**src/rtl/gate_truth_sequencer.sv**
```systemverilog
// Drives a 2-input gate under test through 00,01,10,11, holds each vector
// HOLD_CYCLES cycles, samples y and scores it against the selected function.
module gate_truth_sequencer #(
  parameter int HOLD_CYCLES = 4
) (
  input  logic       clk,
  input  logic       rst,
  input  logic       start,
  input  logic [2:0] op,
  input  logic       y,
  output logic       a,
  output logic       b,
  output logic       busy,
  output logic       done,
  output logic       pass,
  output logic [2:0] err_count,
  output logic [3:0] fail_vec
);

  localparam int            CW        = (HOLD_CYCLES > 1) ? $clog2(HOLD_CYCLES) : 1;
  localparam logic [CW-1:0] HOLD_LAST = CW'(HOLD_CYCLES - 1);

  typedef enum logic [1:0] {
    S_IDLE = 2'd0,
    S_RUN  = 2'd1,
    S_DONE = 2'd2
  } state_t;

  state_t        r_state;
  state_t        w_state_next;
  logic [2:0]    r_op;
  logic [1:0]    r_vec;
  logic [CW-1:0] r_hold;
  logic [2:0]    r_err;
  logic [3:0]    r_fail;
  logic          r_pass;

  logic          w_start_ok;
  logic          w_sample;
  logic          w_last;
  logic          w_expected;
  logic          w_mismatch;
  logic [3:0]    w_fail_next;
  logic [2:0]    w_err_next;

  assign w_start_ok = start && (r_state != S_RUN);
  assign w_sample   = (r_state == S_RUN) && (r_hold == HOLD_LAST);
  assign w_last     = w_sample && (r_vec == 2'd3);

  // The vector index doubles as the driven {a,b} pair.
  always_comb begin
    // NOTE: every always_comb target gets a default first so no path infers a latch.
    w_expected = 1'b0;
    unique case (r_op)
      3'b000:  w_expected =   r_vec[1] & r_vec[0];
      3'b001:  w_expected =   r_vec[1] | r_vec[0];
      3'b010:  w_expected = ~(r_vec[1] & r_vec[0]);
      3'b011:  w_expected = ~(r_vec[1] | r_vec[0]);
      3'b100:  w_expected =   r_vec[1] ^ r_vec[0];
      3'b101:  w_expected = ~(r_vec[1] ^ r_vec[0]);
      3'b110:  w_expected =   r_vec[1];
      default: w_expected =  ~r_vec[1];
    endcase
  end

  // Case inequality so an X or Z on y is scored as a mismatch in simulation.
  assign w_mismatch  = (y !== w_expected);
  assign w_fail_next = r_fail | ({3'b000, w_mismatch} << r_vec);
  assign w_err_next  = r_err + {2'b00, w_mismatch};

  always_ff @(posedge clk) begin
    // NOTE: sequential state uses non-blocking assignments so every register
    // sees pre-edge values regardless of statement order.
    if (rst) begin
      r_state <= S_IDLE;
    end else begin
      r_state <= w_state_next;
    end
  end

  always_comb begin
    w_state_next = r_state;
    unique case (r_state)
      S_IDLE:  if (start)  w_state_next = S_RUN;
      S_RUN:   if (w_last) w_state_next = S_DONE;
      S_DONE:  if (start)  w_state_next = S_RUN;
      default: w_state_next = S_IDLE;
    endcase
  end

  always_comb begin
    busy = (r_state == S_RUN);
    done = (r_state == S_DONE);
  end

  always_ff @(posedge clk) begin
    if (rst) begin
      r_op   <= 3'b000;
      r_vec  <= 2'b00;
      r_hold <= '0;
      r_err  <= 3'b000;
      r_fail <= 4'b0000;
      r_pass <= 1'b0;
    end else if (w_start_ok) begin
      r_op   <= op;
      r_vec  <= 2'b00;
      r_hold <= '0;
      r_err  <= 3'b000;
      r_fail <= 4'b0000;
      r_pass <= 1'b0;
    end else if (r_state == S_RUN) begin
      if (w_sample) begin
        r_hold <= '0;
        r_fail <= w_fail_next;
        r_err  <= w_err_next;
        if (w_last) begin
          r_vec  <= 2'b00;
          r_pass <= (w_fail_next == 4'b0000);
        end else begin
          r_vec  <= r_vec + 2'd1;
        end
      end else begin
        r_hold <= r_hold + 1'b1;
      end
    end
  end

  assign a         = r_vec[1];
  assign b         = r_vec[0];
  assign pass      = r_pass;
  assign err_count = r_err;
  assign fail_vec  = r_fail;

endmodule

```
**config.mk**
```make
export PLATFORM = ihp-sg13g2
export DESIGN_NAME = gate_truth_sequencer
export DESIGN_NICKNAME = d
export VERILOG_FILES = /design/src/rtl/gate_truth_sequencer.sv
export SDC_FILE = /design/constraint.sdc
export NUM_CORES = 1
export LEC_CHECK = 0
export BUFFER_PORTS_ARGS = -buffer_cell sg13g2_buf_1
export CAP_MARGIN = 20
export CORE_AREA = 24 24 87 90
export DETAILED_ROUTE_END_ITERATION = 8
export DIE_AREA = 0 0 111 114
export PLACE_DENSITY = 0.72
export SLEW_MARGIN = 20
export SYNTH_ARGS = -nofsm -noshare
export SYNTH_HDL_FRONTEND = slang
export SYNTH_SLANG_ARGS = --single-unit
export TNS_END_PERCENT = 20
```
**constraint.sdc**
```tcl
create_clock -name clk -period 1.3 [get_ports clk]
set_input_delay 0.13 -clock clk [delete_from_list [all_inputs] [get_ports clk]]
set_output_delay 0.13 -clock clk [all_outputs]
set_load 0.1 [all_outputs]
```
---- Word level (Yosys, flattened, before mapping) ----
Cells that the tools add are included.
word-level totals
  logic and storage cells ................. 50
  register bits after elaboration ......... 17
cells by class
  shift operators ......................... 1
  reductions and logical operators ........ 11
  bitwise operators ....................... 8
  muxes and demuxes ....................... 6
  add/subtract/negate cells ............... 3
  equal/unequal tests ..................... 14
operators by type and width
  cell                                                                   count
  3-bit equality test, second input constant                             3
  2-bit 2-to-1 mux                                                       4
  1-bit one-hot mux with 7 select lines                                  1
  2-bit equality test, second input constant                             3
  3-bit by 2-bit equality test with 1-bit output, second input constant  2
  2-bit by 1-bit != test with 1-bit output, second input constant        3
  2-bit by 1-bit adder with 2-bit output, second input constant          2
  4-bit logical NOT                                                      1
  1-bit NOT                                                              4
  4-bit OR                                                               1
  2-bit one-hot mux with 2 select lines                                  1
  2-bit AND reduction                                                    2
  2-bit OR reduction                                                     2
  1-bit by 2-bit << shifter with 4-bit output                            1
  3-bit by 1-bit adder with 3-bit output                                 1
  3-bit by 1-bit equality test with 1-bit output, second input constant  1
  1-bit logical AND                                                      3
  3-bit logical NOT                                                      1
  3-bit AND reduction                                                    1
  2-bit by 1-bit equality test with 1-bit output, second input constant  1
  2-bit logical NOT                                                      1
  1-bit AND                                                              1
  1-bit !== test                                                         1
  1-bit OR                                                               1
  1-bit bitwise XOR                                                      1

---- Logic depth before layout (Yosys ltp) ----
Gate-level depths: netlist of run 1.
  depth after elaboration ................. 7
  mapped depth ............................ 7

---- Worst setup path before layout of run 1 ----
Ideal clock, no wire load.
  path type ............................... register to register
  start ................................... reg r_vec[1]
  end ..................................... reg r_err[0], in the netlist err_count[0]
  required time ........................... 1.182 ns
  path slack .............................. -0.285 ns
  period minus slack after synthesis ...... 1.585 ns
  stages on the path, launching flop included .. 8
  arrival time ............................ 1.467 ns
  cells stage by stage .................... dfrbpq_1 buf_4 nor4_2 nor4_2 and4_1 buf_4 mux2_2 mux2_1
on the way
  longest elaborated chain between the ends .. 5
  elaborated cells between the ends (all ways) .. 10
  those cells by class .................... 1 x add/sub; 1 x eq/ne; 1 x mux; 7 x bitwise
RTL lines
  element                                          line        source
  start, declared                                  32          logic [1:0] r_vec;
  start signal, assigned                           120         r_vec <= r_vec + 2'd1;
  1-bit bitwise XOR, or another cell as far along  59, 60
  1-bit NOT (on tied branches)                     60, 57, 58
  1-bit one-hot mux with 7 select lines (*)        54          unique case (r_op)
  1-bit !== test (*)                               67          assign w_mismatch = (y !== w_expected);
  3-bit by 1-bit adder with 3-bit output (*)       69          assign w_err_next = r_err + {2'b00, w_mismatch};
  end signal, assigned                             115         r_err <= w_err_next;
  end, declared                                    34          logic [2:0] r_err;
Every way passes the cells marked *; elsewhere a longest branch is shown, timed or not.
A chain may end at the register's enable or synchronous reset.

---- Final worst setup path of run 1 ----
  start ................................... reg r_op[2]
  end ..................................... reg r_err[0], in the netlist err_count[0]
on the way
  longest elaborated chain between the ends .. 4
  elaborated cells between the ends (all ways) .. 10
  those cells by class .................... 1 x add/sub; 7 x eq/ne; 1 x mux; 1 x reduce/logical
RTL lines
  element                                            line  source
  start, declared                                    31    logic [2:0] r_op;
  start signal, assigned                             105   r_op <= op;
  3-bit equality test, or another cell as far along  54
  1-bit one-hot mux with 7 select lines (*)          54
  1-bit !== test (*)                                 67
  3-bit by 1-bit adder with 3-bit output (*)         69
Marked as above.

==> results of run 1 <==
## path summary, 6_finish.rpt
path | endpoint | slack [ns]
min reg2reg | fail_vec[1]$_SDFFE_PP0P_ | 0.30
max | err_count[0]$_SDFFE_PP0P_ | 0.07
max reg2reg | err_count[0]$_SDFFE_PP0P_ | 0.07
min | r_op[1]$_SDFFE_PP0P_ | 0.16
## power breakdown
| group | switching, uW | internal (uW) | total (uW) |
|---|---|---|---|
| clock network | 116 | 83.1 | 199 |
| registers | 6.71 | 717 | 724 |
| logic | 47.5 | 34.9 | 82.4 |
## state kept, by name (all words and copies together), names as in the netlist
register and cells:
err_count 3, fail_vec 4, pass 1, r_hold 2
r_op 3, r_state 2, r_vec 2
## cell type report
cell class | instances | area, sq um
fill | 220 | 1669
multi-input combinational | 80 | 880.0
sequential | 17 | 838.3
timing repair buffer | 27 | 203.2
tie | 17 | 123.4
clock buffer | 5 | 45.36
inverter | 5 | 27.22
clock inverter | 3 | 16.33
## timing repair
| item | CTS | global route |
|---|---|---|
| endpoints found under the setup margin | 0 | 6 |
| hold endpoints to repair | 0 | 0 |
| hold buffers | 0 | 0 |
| resized for setup | 0 | 3 |
## stage by stage
stage,std cells,hold slack [ns]
after floorplan,122,0.1827
after global placement,146,0.2886
after detailed placement,146,0.2923
after CTS,154,0.1477
after global routing,154,0.1405
final,154,0.1569
## cell families after synthesis
logic type | count (synthesis) | share of synthesized area
AOI/OAI and AO/OA | 9 | 0.04784
buffers and inverters | 8 | 0.05583
other | 1 | 0.003988
xor gates and xnor gates | 5 | 0.03988
muxes | 9 | 0.09073
and+or+nand+nor | 57 | 0.3041
DFF | 17 | 0.4576
## per-layer routing
layer   part of all wire  vias to the layer above  GRT usage
Metal5                 0                        -          0
Metal4             0.015                        0          0
Metal3              0.43                        8    0.05200
Metal2              0.55                      349    0.09603
Metal1                 -                      456          -
## placed cells by master (no fill, tap or decap), types with 4 or more instances in the layout
master	netlist	final
nor2_1	12	12
nor2b_1	5	5
buf_1	0	23
nor3_1	4	4
mux2_1	8	8
o21ai_1	4	4
dfrbpq_1	17	14
tiehi	1	17
nand2_1	10	10
inv_1	5	8
buf_2	0	9
## worst max-delay path, stage by stage, from the launching register on
cell and delay, ns:
dfrbpq_1 0.21, buf_2 0.11, nor4_1 0.07, nor4_2 0.13
and4_2 0.25, mux2_2 0.22, mux2_1 0.14
==> run summary, run 1 <==
GRT
--------------------------------------------------------------------------------
Wire length of the first global-routing pass                        4752 microns
Vias in the first global route                                               803
Overall routing resource usage                                           0.03550
Number of antenna violations at the first check in global routing              0
Pin count of the biggest net entering global routing                           9
GRT Residual Overflow                                                          0

ROUTING
--------------------------------------------------------------------------------
DRC viols                                                                      0
Final ANT Viol Nets                                                            0
Metal3 Wirelength                                                   1271 microns
Routed Metal2 length                                                1641 microns
First-iteration detailed-routing DRC count                                    43
Detailed-router iteration count before antenna repair                          4
Drt wl/cell                                                         19.20 microns
Average vias per placed instance                                           5.279
Metal4 layer wire length in the routed design                         44 microns
Post-Route WL                                                       2957 microns
Via count                                                                    813

TIMING
--------------------------------------------------------------------------------
Final setup fails                                                              0
Post-Route Skew                                                      0.005562 ns
Final worst-path cycle share                                              0.9495
Final critical-path setup slack                                       0.06559 ns
Highest clock rate                                                    0.8101 GHz
Max-Slew Margin vs Limit                                                  0.8295
Number of hold-slack violations in the final timing report                     0
Time the final worst path needs with I/O delays and setup               1.234 ns
Worst Max-Slew Pin Slew                                                0.4274 ns
Setup TNS                                                                   0 ns
RSZ-0062 raised after global routing                                       false
Number of max-fanout violations in the final report                            0
Pins over their slew limit                                                     0

SYNTHESIS
--------------------------------------------------------------------------------
Yosys top cell area share                                                 0.4576
Most area-consuming cells after synthesis                           dfrbpq_1 46%, mux2_1 8.0%, nor2_1 4.8%, nand2_1 4.0%, buf_16 2.5%
Total of warnings raised by yosys                                              1
Seq cells post-synth                                                          17
Most frequent cell after synthesis                                      dfrbpq_1
Gate count after technology mapping                                          106
Synthesized cell area                                                 1820 sq um
Top post-synthesis cells by count                                   17 x dfrbpq_1, 12 x nor2_1, 10 x nand2_1
Post-synth top flop                                                     dfrbpq_1
Sequential area share after synthesis                                     0.4576
Library cell with the largest summed area after synthesis               dfrbpq_1
Number of distinct library cells after synthesis                              30
Avg Synthesized Cell Area                                            17.17 sq um

WORST HOLD PATH
--------------------------------------------------------------------------------
Launch point of the worst hold path                                          rst
Type of the worst min-delay path                                          in2reg
Depth of the worst hold-timing path                                            2

CLOCKING
--------------------------------------------------------------------------------
Buffer depth of the longest clock path                                         2
Clock Latency Late Sink                                                  0.19 ns
CTS buffer count                                                               5
Clk sink count                                                                17
H-tree levels                                                                  2
Number of setup buffers added after CTS                                        0
Worst-path clk slew                                                      0.06 ns
CTS tree                                                                   built
CTS root buffer                                                            buf_2

RUN STATUS
--------------------------------------------------------------------------------
Result of the run                                                   complete, no violations

LAYOUT
--------------------------------------------------------------------------------
Area added between synthesis and finish                                   17.25%
Final non-filler cell area                                            2134 sq um
Nets                                                                         160
Share of cells above drive strength 1                                     0.1299
Utilization after layout                                                  0.5611
Antenna diodes                                                                 0

FLOORPLANNING
--------------------------------------------------------------------------------
Vertical extent of the die                                           114 microns
Tap cell count                                                                 0
Die footprint                                                       12,650 sq um
Starting utilization of the core area                                     0.4785
Floorplan row count                                                           16
Die extent in x                                                      111 microns
Floorplan core area                                                   3803 sq um
Number of primary I/O pins                                                    19

POWER
--------------------------------------------------------------------------------
Leakage dissipation                                                    0.1105 uW
Total power                                                              1006 uW
Pwr dens                                                            471.3 nW/um^2
Worst VDD drop                                                           3570 uV

WORST SETUP PATH
--------------------------------------------------------------------------------
Arrival @ worst endpoint                                                 1.31 ns
Critical path startpoint                                            r_op[2]$_SDFFE_PP0P_
Launch point of the worst reg-to-reg path                           r_op[2]$_SDFFE_PP0P_
Type of element launching the critical path                                 flop
Worst Setup End Kind                                                        flop
Cells on worst reg2reg path                                                    6
Critical path type                                                       reg2reg
Maximum fanout count along the critical path                                   5
Critical Path RT                                                         1.37 ns

PLACE
--------------------------------------------------------------------------------
Number of port buffers                                                        18
Routability-driven placement congestion ratio                             0.4925
Area of placed instances                                              2067 sq um
Dpl hpwl                                                            2417 microns
Setup slack at placement                                              0.03623 ns

FLOW RUN
--------------------------------------------------------------------------------
Max-cap violations                                                             0

(Power assumes the default switching activity.)
==> run 2: changes to the inputs <==
--- a/config.mk
+++ b/config.mk
@@ -9,5 +9,5 @@
 export CAP_MARGIN = 20
-export CORE_AREA = 24 24 87 90
+export CORE_AREA = 18 18 81 84
 export DETAILED_ROUTE_END_ITERATION = 8
-export DIE_AREA = 0 0 111 114
+export DIE_AREA = 0 0 99 102
 export PLACE_DENSITY = 0.72
==> constraint.sdc (replaced) <==
create_clock -name clk -period 1.3 [get_ports clk]
set_input_delay 0.065 -clock clk [delete_from_list [all_inputs] [get_ports clk]]
set_output_delay 0.065 -clock clk [all_outputs]
set_load 0.02 [all_outputs]
==> run 2 against run 1 <==
Effect of this change: register-to-register slack about the same; global-route usage increased by 1.3 points; total power about the same; utilization decreased by 2.7 points; fmax increased by 0.62%; hold slack got worse by 0.059 ns; final cell count increased by 0.65%; clock skew decreased by 0.0020 ns; sequential share of layout area decreased by 0.082 points.
==> run summary, run 2 (synthesized netlist as in run 1, its figures left out) <==
GRT
-------------------------------------------------------------------------------------
Wire length of the first global-routing pass                             5176 microns   +8.9%
Number of antenna violations at the first check in global routing                   0   unchanged
Vias in the first global route                                                    840   +4.6%
Pin count of the biggest net entering global routing                                9   unchanged
Overall routing resource usage                                                0.04839   +0.01290
GRT Residual Overflow                                                               0   unchanged

LAYOUT
-------------------------------------------------------------------------------------
Nets                                                                              161   +0.63%
Share of cells above drive strength 1                                          0.1226   -0.007289
Most frequent standard cell in the layout excluding fill and tap cells          buf_1
Number of flip-flops in the largest register                                        4   unchanged
Antenna diodes                                                                      0   unchanged
Area added between synthesis and finish                                        17.75%
Most frequent cells in the layout                                        28 x buf_1, 17 x tiehi, 13 x dfrbpq_1
Utilization after layout                                                       0.5344   -0.02668

PLACE
-------------------------------------------------------------------------------------
Setup slack at placement                                                  -0.02274 ns   -0.05897 ns
Number of port buffers                                                             18   unchanged
Routability-driven placement congestion ratio                                  0.4586   -6.9%
Dpl hpwl                                                                 2439 microns   +0.91%

TIMING
-------------------------------------------------------------------------------------
Final critical-path setup slack                                            0.07324 ns   +0.007656 ns
RSZ-0062 raised after global routing                                            false
Number of max-fanout violations in the final report                                 0   unchanged
Final setup fails                                                                   0   unchanged
WHS                                                                        0.09788 ns   -0.05907 ns
Pins over their slew limit                                                          0   unchanged
Number of hold-slack violations in the final timing report                          0   unchanged
Final worst-path cycle share                                                   0.9437   -0.005889
Post-Route Skew                                                           0.003597 ns   -0.001965 ns
Time the final worst path needs with I/O delays and setup                    1.227 ns   -0.007656 ns
Setup TNS                                                                        0 ns   unchanged
Worst Max-Slew Pin Slew                                                     0.2013 ns   -0.2261 ns
Highest clock rate                                                         0.8152 GHz   +0.62%
Max-Slew Margin vs Limit                                                       0.9197   +0.09017

CLOCKING
-------------------------------------------------------------------------------------
Worst-path clk slew                                                           0.06 ns   about the same
Hold-fix buffer count after cts                                                     0   unchanged
CTS tree                                                                        built
Clk sink count                                                                     17   unchanged
Buffer depth of the longest clock path                                              2   unchanged
H-tree levels                                                                       2   unchanged
CTS root buffer                                                                 buf_2
Clock Latency Late Sink                                                       0.19 ns   about the same
CTS buffer count                                                                    5   unchanged

WORST SETUP PATH
-------------------------------------------------------------------------------------
Type of element launching the critical path                                      flop
Critical path's largest stage delay                                           0.25 ns   about the same
Arrival @ worst endpoint                                                      1.30 ns   about the same
Cells along the critical path                                            inv_2 -> and4_1 -> nor4_2 -> and4_2 -> mux2_2 -> mux2_1
Worst Setup End Kind                                                             flop
Buffers plus inverters on the worst setup path                                      1   unchanged
Critical path type                                                            reg2reg
Maximum fanout count along the critical path                                        5   unchanged
Critical Path RT                                                              1.38 ns   about the same
Cell with the largest stage delay on the worst path                            and4_2
Flop-to-flop setup slack                                                      0.07 ns   about the same
Cell family with most CP delay                                           simple AND/OR/NAND/NOR gates

FLOORPLANNING
-------------------------------------------------------------------------------------
Die footprint                                                            10,100 sq um   -20%
Tap cell count                                                                      0   unchanged
Floorplan core area                                                        4010 sq um   +5.4%
Starting utilization of the core area                                          0.4538   -0.02468
Number of primary I/O pins                                                         19   unchanged
Vertical extent of the die                                                102 microns   -11%
Die extent in x                                                            99 microns   -11%
Floorplan row count                                                                17   +1

ROUTING
-------------------------------------------------------------------------------------
Final ANT Viol Nets                                                                 0   unchanged
Via count                                                                         831   +2.2%
First-iteration detailed-routing DRC count                                         70   +63%
Metal3 Wirelength                                                        1228 microns   -3.4%
Routed Metal2 length                                                     1809 microns   +10%
DRC viols                                                                           0   unchanged
Detailed-router iteration count before antenna repair                               4   unchanged
Drt wl/cell                                                              20.17 microns   +5.0%
Average vias per placed instance                                                5.361   +1.6%
Post-Route WL                                                            3126 microns   +5.7%
Metal4 layer wire length in the routed design                              88 microns   +100%
Top routing layer in use                                                       Metal4

WORST HOLD PATH
-------------------------------------------------------------------------------------
Type of the worst min-delay path                                               in2reg

POWER
-------------------------------------------------------------------------------------
Pwr dens                                                                 469.0 nW/um^2   -0.49%
Leakage dissipation                                                         0.1220 uW   +10%
Worst VDD drop                                                                4089 uV   +15%

RUN STATUS
-------------------------------------------------------------------------------------
Result of the run                                                        complete, no violations

FLOW RUN
-------------------------------------------------------------------------------------
Max-cap violations                                                                  0   unchanged

run 2: area by class of cell:
class / count / area, sq um
sequential: 17 / 840.1
clock inverter: 3 / 16.33
tie: 17 / 123.4
timing repair buffer: 28 / 203.2
multi-input combinational: 80 / 885.4
inverter: 5 / 29.03
fill: 239 / 1867
clock buffer: 5 / 45.36
run 2: report_power, final:
group	internal, uW	switching (uW)	total, uW
clock network	83.3	121	204
registers	718	7.94	725
logic	34.2	41.1	75.3
run 2: path summary, 6_finish.rpt:
path                            start                   endpoint  cells past startpoint
max              r_op[2]$_SDFFE_PP0P_  err_count[0]$_SDFFE_PP0P_                      6
min                               rst    r_state[1]$_SDFFE_PP0P_                      2
max reg2reg      r_op[2]$_SDFFE_PP0P_  err_count[0]$_SDFFE_PP0P_                      6
min reg2reg  fail_vec[1]$_SDFFE_PP0P_   fail_vec[1]$_SDFFE_PP0P_                      2
run 2: what timing repair did:
| item | CTS | global route |
|---|---|---|
| setup buffers | 0 | 2 |
| pin swaps | 1 | 2 |
| resized for setup | 1 | 6 |
| endpoints found under the hold margin | 0 | 0 |
| setup endpoints to repair | 5 | 7 |
run 2: worst reg2reg max path: stages, from the launching register on:
cell	delay, ns
dfrbpq_2	0.22
inv_2	0.04
and4_1	0.11
nor4_2	0.15
and4_2	0.25
mux2_2	0.22
mux2_1	0.14
run 2: per-layer routing:
metal   GRT usage  vias to the layer above
Metal2     0.1283                      358
Metal5          0                        -
Metal4          0                        0
Metal3    0.07098                       14
Metal1          -                      459
run 2: through the flow:
step                      cell area, sq um  power, uW  std cells
after floorplan                       1936      785.7        122
after global placement                2050      803.6        145
after detailed placement              2050      806.9        145
after CTS                             2114       1010        153
after global routing                  2143       1052        155
final                                 2143       1005        155
==> run 3: changes to the inputs <==
ABC_AREA = 1   (was default)
PLACE_DENSITY = default   (was 0.72)
==> run 3 against run 2 <==
Effect of this change: first-iteration DRC count fell by 44%; fmax is 2.3% higher; largest cell class is now sequential cells; combinational power fell by 29%; sequential power barely moved; global-route usage down 0.73 points; clock skew rose by 0.0042 ns; wire length fell by 17%.
==> run summary, run 3 <==
LAYOUT
-------------------------------------------------------------------------------------
Share of cells above drive strength 1                                          0.1523   +0.02974
Area added between synthesis and finish                                        23.36%
Most frequent cells in the layout                                        23 x buf_1, 18 x inv_1, 17 x tiehi
Nets                                                                              157   -2.5%
Final non-filler cell total                                                       151   -2.6%
FF/Latch Area                                                             836.4 sq um   -0.43%
Area of the multi-input gates                                             589.7 sq um   -33%
Utilization after layout                                                       0.4756   -0.05882
Number of fill cells                                                              279   +17%
Most frequent standard cell in the layout excluding fill and tap cells          buf_1
Number of flip-flops in the largest register                                        4   unchanged
Antenna diodes                                                                      0   unchanged

WORST SETUP PATH
-------------------------------------------------------------------------------------
Reg-to-reg critical path endpoint                                        fail_vec[2]$_SDFFE_PP0P_
Worst Setup End Kind                                                             flop
Maximum fanout count along the critical path                                        5   unchanged
Launch point of the worst reg-to-reg path                                r_vec[0]$_SDFFE_PP0P_
Critical path type                                                            reg2reg
Arrival @ worst endpoint                                                      1.26 ns   -0.04 ns
Cell with the largest stage delay on the worst path                          dfrbpq_2
Critical path's most frequent cell                                            nand2_2
Cells along the critical path                                            inv_4 -> nand2_2 -> nand2_2 -> nand2_2 -> xnor2_1 -> nand2_2 -> nand2_2 -> nand2_2 -> nand3_1 -> buf_1 -> inv_2 -> nand3_1 -> a21oi_1
Flop-to-flop setup slack                                                      0.10 ns   +0.03 ns
Critical Path RT                                                              1.36 ns   -0.02 ns
Type of element launching the critical path                                      flop
Cells on worst reg2reg path                                                        13   +7
Critical path's largest stage delay                                           0.23 ns   -0.02 ns

CLOCKING
-------------------------------------------------------------------------------------
CTS tree                                                                        built
Clock Latency Late Sink                                                       0.19 ns   about the same
CTS buffer count                                                                    5   unchanged
Hold-fix buffer count after cts                                                     0   unchanged
Buffer depth of the longest clock path                                              2   unchanged
Clk sink count                                                                     17   unchanged
H-tree levels                                                                       2   unchanged
Worst-path clk slew                                                           0.06 ns   about the same
CTS root buffer                                                                 buf_2

FLOORPLANNING
-------------------------------------------------------------------------------------
Floorplan row count                                                                17   unchanged
Floorplan core area                                                        4010 sq um   unchanged
Number of primary I/O pins                                                         19   unchanged
Tap cell count                                                                      0   unchanged
Die extent in x                                                            99 microns   unchanged
Starting utilization of the core area                                          0.3855   -0.06833
Vertical extent of the die                                                102 microns   unchanged
Die footprint                                                            10,100 sq um   unchanged

SYNTHESIS
-------------------------------------------------------------------------------------
Sequential area share after synthesis                                          0.5387   +0.08110
Avg Synthesized Cell Area                                                 14.86 sq um   -13%
Gate count after technology mapping                                               104   -1.9%
Seq cells post-synth                                                               17   unchanged
Most frequent cell after synthesis                                           dfrbpq_1
Number of distinct library cells after synthesis                                   18   -40%
Post-synth top flop                                                          dfrbpq_1
Most area-consuming cells after synthesis                                dfrbpq_1 54%, a21oi_1 7.0%, nand2_1 6.6%, inv_1 5.6%, nor2_1 4.7%
Top post-synthesis cells by count                                        17 x dfrbpq_1, 16 x inv_1, 14 x nand2_1
Library cell with the largest summed area after synthesis                    dfrbpq_1
Yosys top cell area share                                                      0.5387   +0.08110
Synthesized cell area                                                      1546 sq um   -15%
Total of warnings raised by yosys                                                   1   unchanged

TIMING
-------------------------------------------------------------------------------------
Final critical-path setup slack                                             0.1005 ns   +0.02723 ns
Number of hold-slack violations in the final timing report                          0   unchanged
Highest clock rate                                                         0.8337 GHz   +2.3%
Pins over their slew limit                                                          0   unchanged
Post-Route Skew                                                           0.007841 ns   +0.004245 ns
Final setup fails                                                                   0   unchanged
Max-Slew Margin vs Limit                                                       0.9194   about the same
Worst Max-Slew Pin Slew                                                     0.2021 ns   +0.0007579 ns
Number of max-fanout violations in the final report                                 0   unchanged
Time the final worst path needs with I/O delays and setup                    1.200 ns   -0.02723 ns
RSZ-0062 raised after global routing                                             true
Final worst-path cycle share                                                   0.9227   -0.02094

WORST HOLD PATH
-------------------------------------------------------------------------------------
Launch point of the worst hold path                                               rst
Depth of the worst hold-timing path                                                 2   unchanged
Type of the worst min-delay path                                               in2reg
Hold Path End                                                            r_state[0]$_SDFFE_PP0P_

ROUTING
-------------------------------------------------------------------------------------
Routed Metal2 length                                                     1507 microns   -17%
Post-Route WL                                                            2580 microns   -17%
Top routing layer in use                                                       Metal4
Detailed-router iteration count before antenna repair                               4   unchanged
Final ANT Viol Nets                                                                 0   unchanged
First-iteration detailed-routing DRC count                                         39   -44%
Drt wl/cell                                                              17.09 microns   -15%
Metal3 Wirelength                                                        1042 microns   -15%
Average vias per placed instance                                                4.755   -11%
Via count                                                                         718   -14%
DRC viols                                                                           0   unchanged
Metal4 layer wire length in the routed design                              30 microns   -66%

FLOW RUN
-------------------------------------------------------------------------------------
Max-cap violations                                                                  0   unchanged

POWER
-------------------------------------------------------------------------------------
Seq pwr share                                                                   0.738   +0.016
Worst VDD drop                                                                4685 uV   +15%
Switching fraction of total power                                              0.1661   -0.003006
Pwr dens                                                                 514.1 nW/um^2   +9.6%
Part of the power in the clock network                                          0.208   +0.005
Cell internal pwr                                                            817.3 uW   -2.1%
Leakage dissipation                                                         0.1306 uW   +7.1%
Logic gate share of total power                                                 0.054   -0.021
Switching power of the nets                                                  162.8 uW   -4.2%
Total power                                                                  980.3 uW   -2.5%

GRT
-------------------------------------------------------------------------------------
Overall routing resource usage                                                0.04109   -0.007301
GRT Residual Overflow                                                               0   unchanged
Vias in the first global route                                                    729   -13%
Wire length of the first global-routing pass                             4276 microns   -17%
Number of antenna violations at the first check in global routing                   0   unchanged
Pin count of the biggest net entering global routing                                8   -1

PLACE
-------------------------------------------------------------------------------------
Setup slack at placement                                                    0.1141 ns   +0.1369 ns
Placed instance count                                                             139   -4.1%
Number of port buffers                                                             18   unchanged
Dpl hpwl                                                                 2080 microns   -15%
Routability-driven placement congestion ratio                                  0.4736   +3.3%

RUN STATUS
-------------------------------------------------------------------------------------
Result of the run                                                        complete, no violations

==> run 3: changes by cell type in the layout (fill, tap and decap cells not counted), moves of 3 or more <==
cell | previous run | this run
nand3_1 | 3 | 7
and2_1 | 3 | 0
buf_1 | 28 | 23
mux2_1 | 8 | 0
inv_4 | 0 | 3
inv_1 | 7 | 18
a21oi_1 | 3 | 12
nand3b_1 | 3 | 0
nor2b_1 | 5 | 2
nand2_2 | 0 | 9
==> run 3: area by class of cell <==
type,instances,area share
sequential,17,0.4386
multi-input combinational,66,0.3092
timing repair buffer,23,0.08754
inverter,20,0.06755
tie,17,0.06470
clock buffer,5,0.02379
clock inverter,3,0.008563
==> run 3: power groups by stage <==
stage | Sequential [uW] | Combinational [uW] | Clock [uW]
after floorplan | 733 | 37.1 | 0
after global placement | 734 | 51.1 | 0
after detailed placement | 735 | 51.5 | 0
after CTS | 722 | 51.7 | 216
after global routing | 722 | 61.7 | 241
final | 723 | 53.1 | 204
==> run 3: metal layers <==
metal | up-vias | global-route usage
Metal1 | 414 | -
Metal2 | 297 | 0.1124
Metal3 | 7 | 0.05760
Metal4 | 0 | 0
Metal5 | - | 0
==> run 3: logic make-up (layout without fill, tap and decap cells) <==
family | after synthesis | after routing | share of synthesized area
XOR/XNOR | 1 | 1 | 0.009390
other | 1 | 17 | 0.004695
AND/OR/NAND/NOR | 48 | 48 | 0.2653
buffers and inverters | 20 | 51 | 0.08216
flip-flops | 17 | 17 | 0.5387
AO/OA/AOI/OAI | 17 | 17 | 0.09977
==> run 3: how the worst max path moves through the flow <==
stage | from | end | slack, ns | depth (start not counted)
final | r_vec[0]$_SDFFE_PP0P_ | fail_vec[2]$_SDFFE_PP0P_ | 0.10 | 13
after detailed placement | r_vec[1]$_SDFFE_PP0P_ | err_count[2]$_SDFFE_PP0P_ | 0.11 | 11
after CTS | r_vec[1]$_SDFFE_PP0P_ | fail_vec[2]$_SDFFE_PP0P_ | 0.08 | 10
after global routing | r_vec[0]$_SDFFE_PP0P_ | fail_vec[2]$_SDFFE_PP0P_ | -0.05 | 12
after floorplan | r_vec[1]$_SDFFE_PP0P_ | err_count[2]$_SDFFE_PP0P_ | 0.17 | 10
after global placement | r_vec[0]$_SDFFE_PP0P_ | fail_vec[2]$_SDFFE_PP0P_ | 0.14 | 12
==> run 3: worst max-delay path, delay by kind of cell (launching register included) <==
kind	cells	cell delay, ns
and+or+nand+nor	8	0.49
buffers and inverters	3	0.18
xor gates and xnor gates	1	0.10
DFF	1	0.23
AOI/OAI and AO/OA	1	0.08
==> run 3: through the flow <==
| step | TNS, ns | instance area [sq um] | hold slack [ns] |
|---|---|---|---|
| 5_1_grt | -0.1514 | 1907 | 0.02167 |
| 4_1_cts | 0 | 1862 | 0.02679 |
| 6_report | 0 | 1907 | 0.03350 |
| 3_5_place_dp | 0 | 1800 | 0.2345 |
| 2_1_floorplan | 0 | 1662 | 0.1177 |
| 3_3_place_gp | 0 | 1800 | 0.2306 |
==> run 3: what timing repair did <==
action | 4_1_cts | 5_1_grt
setup buffers | 0 | 4
resized for setup | 0 | 6
endpoints found under the setup margin | 0 | 5
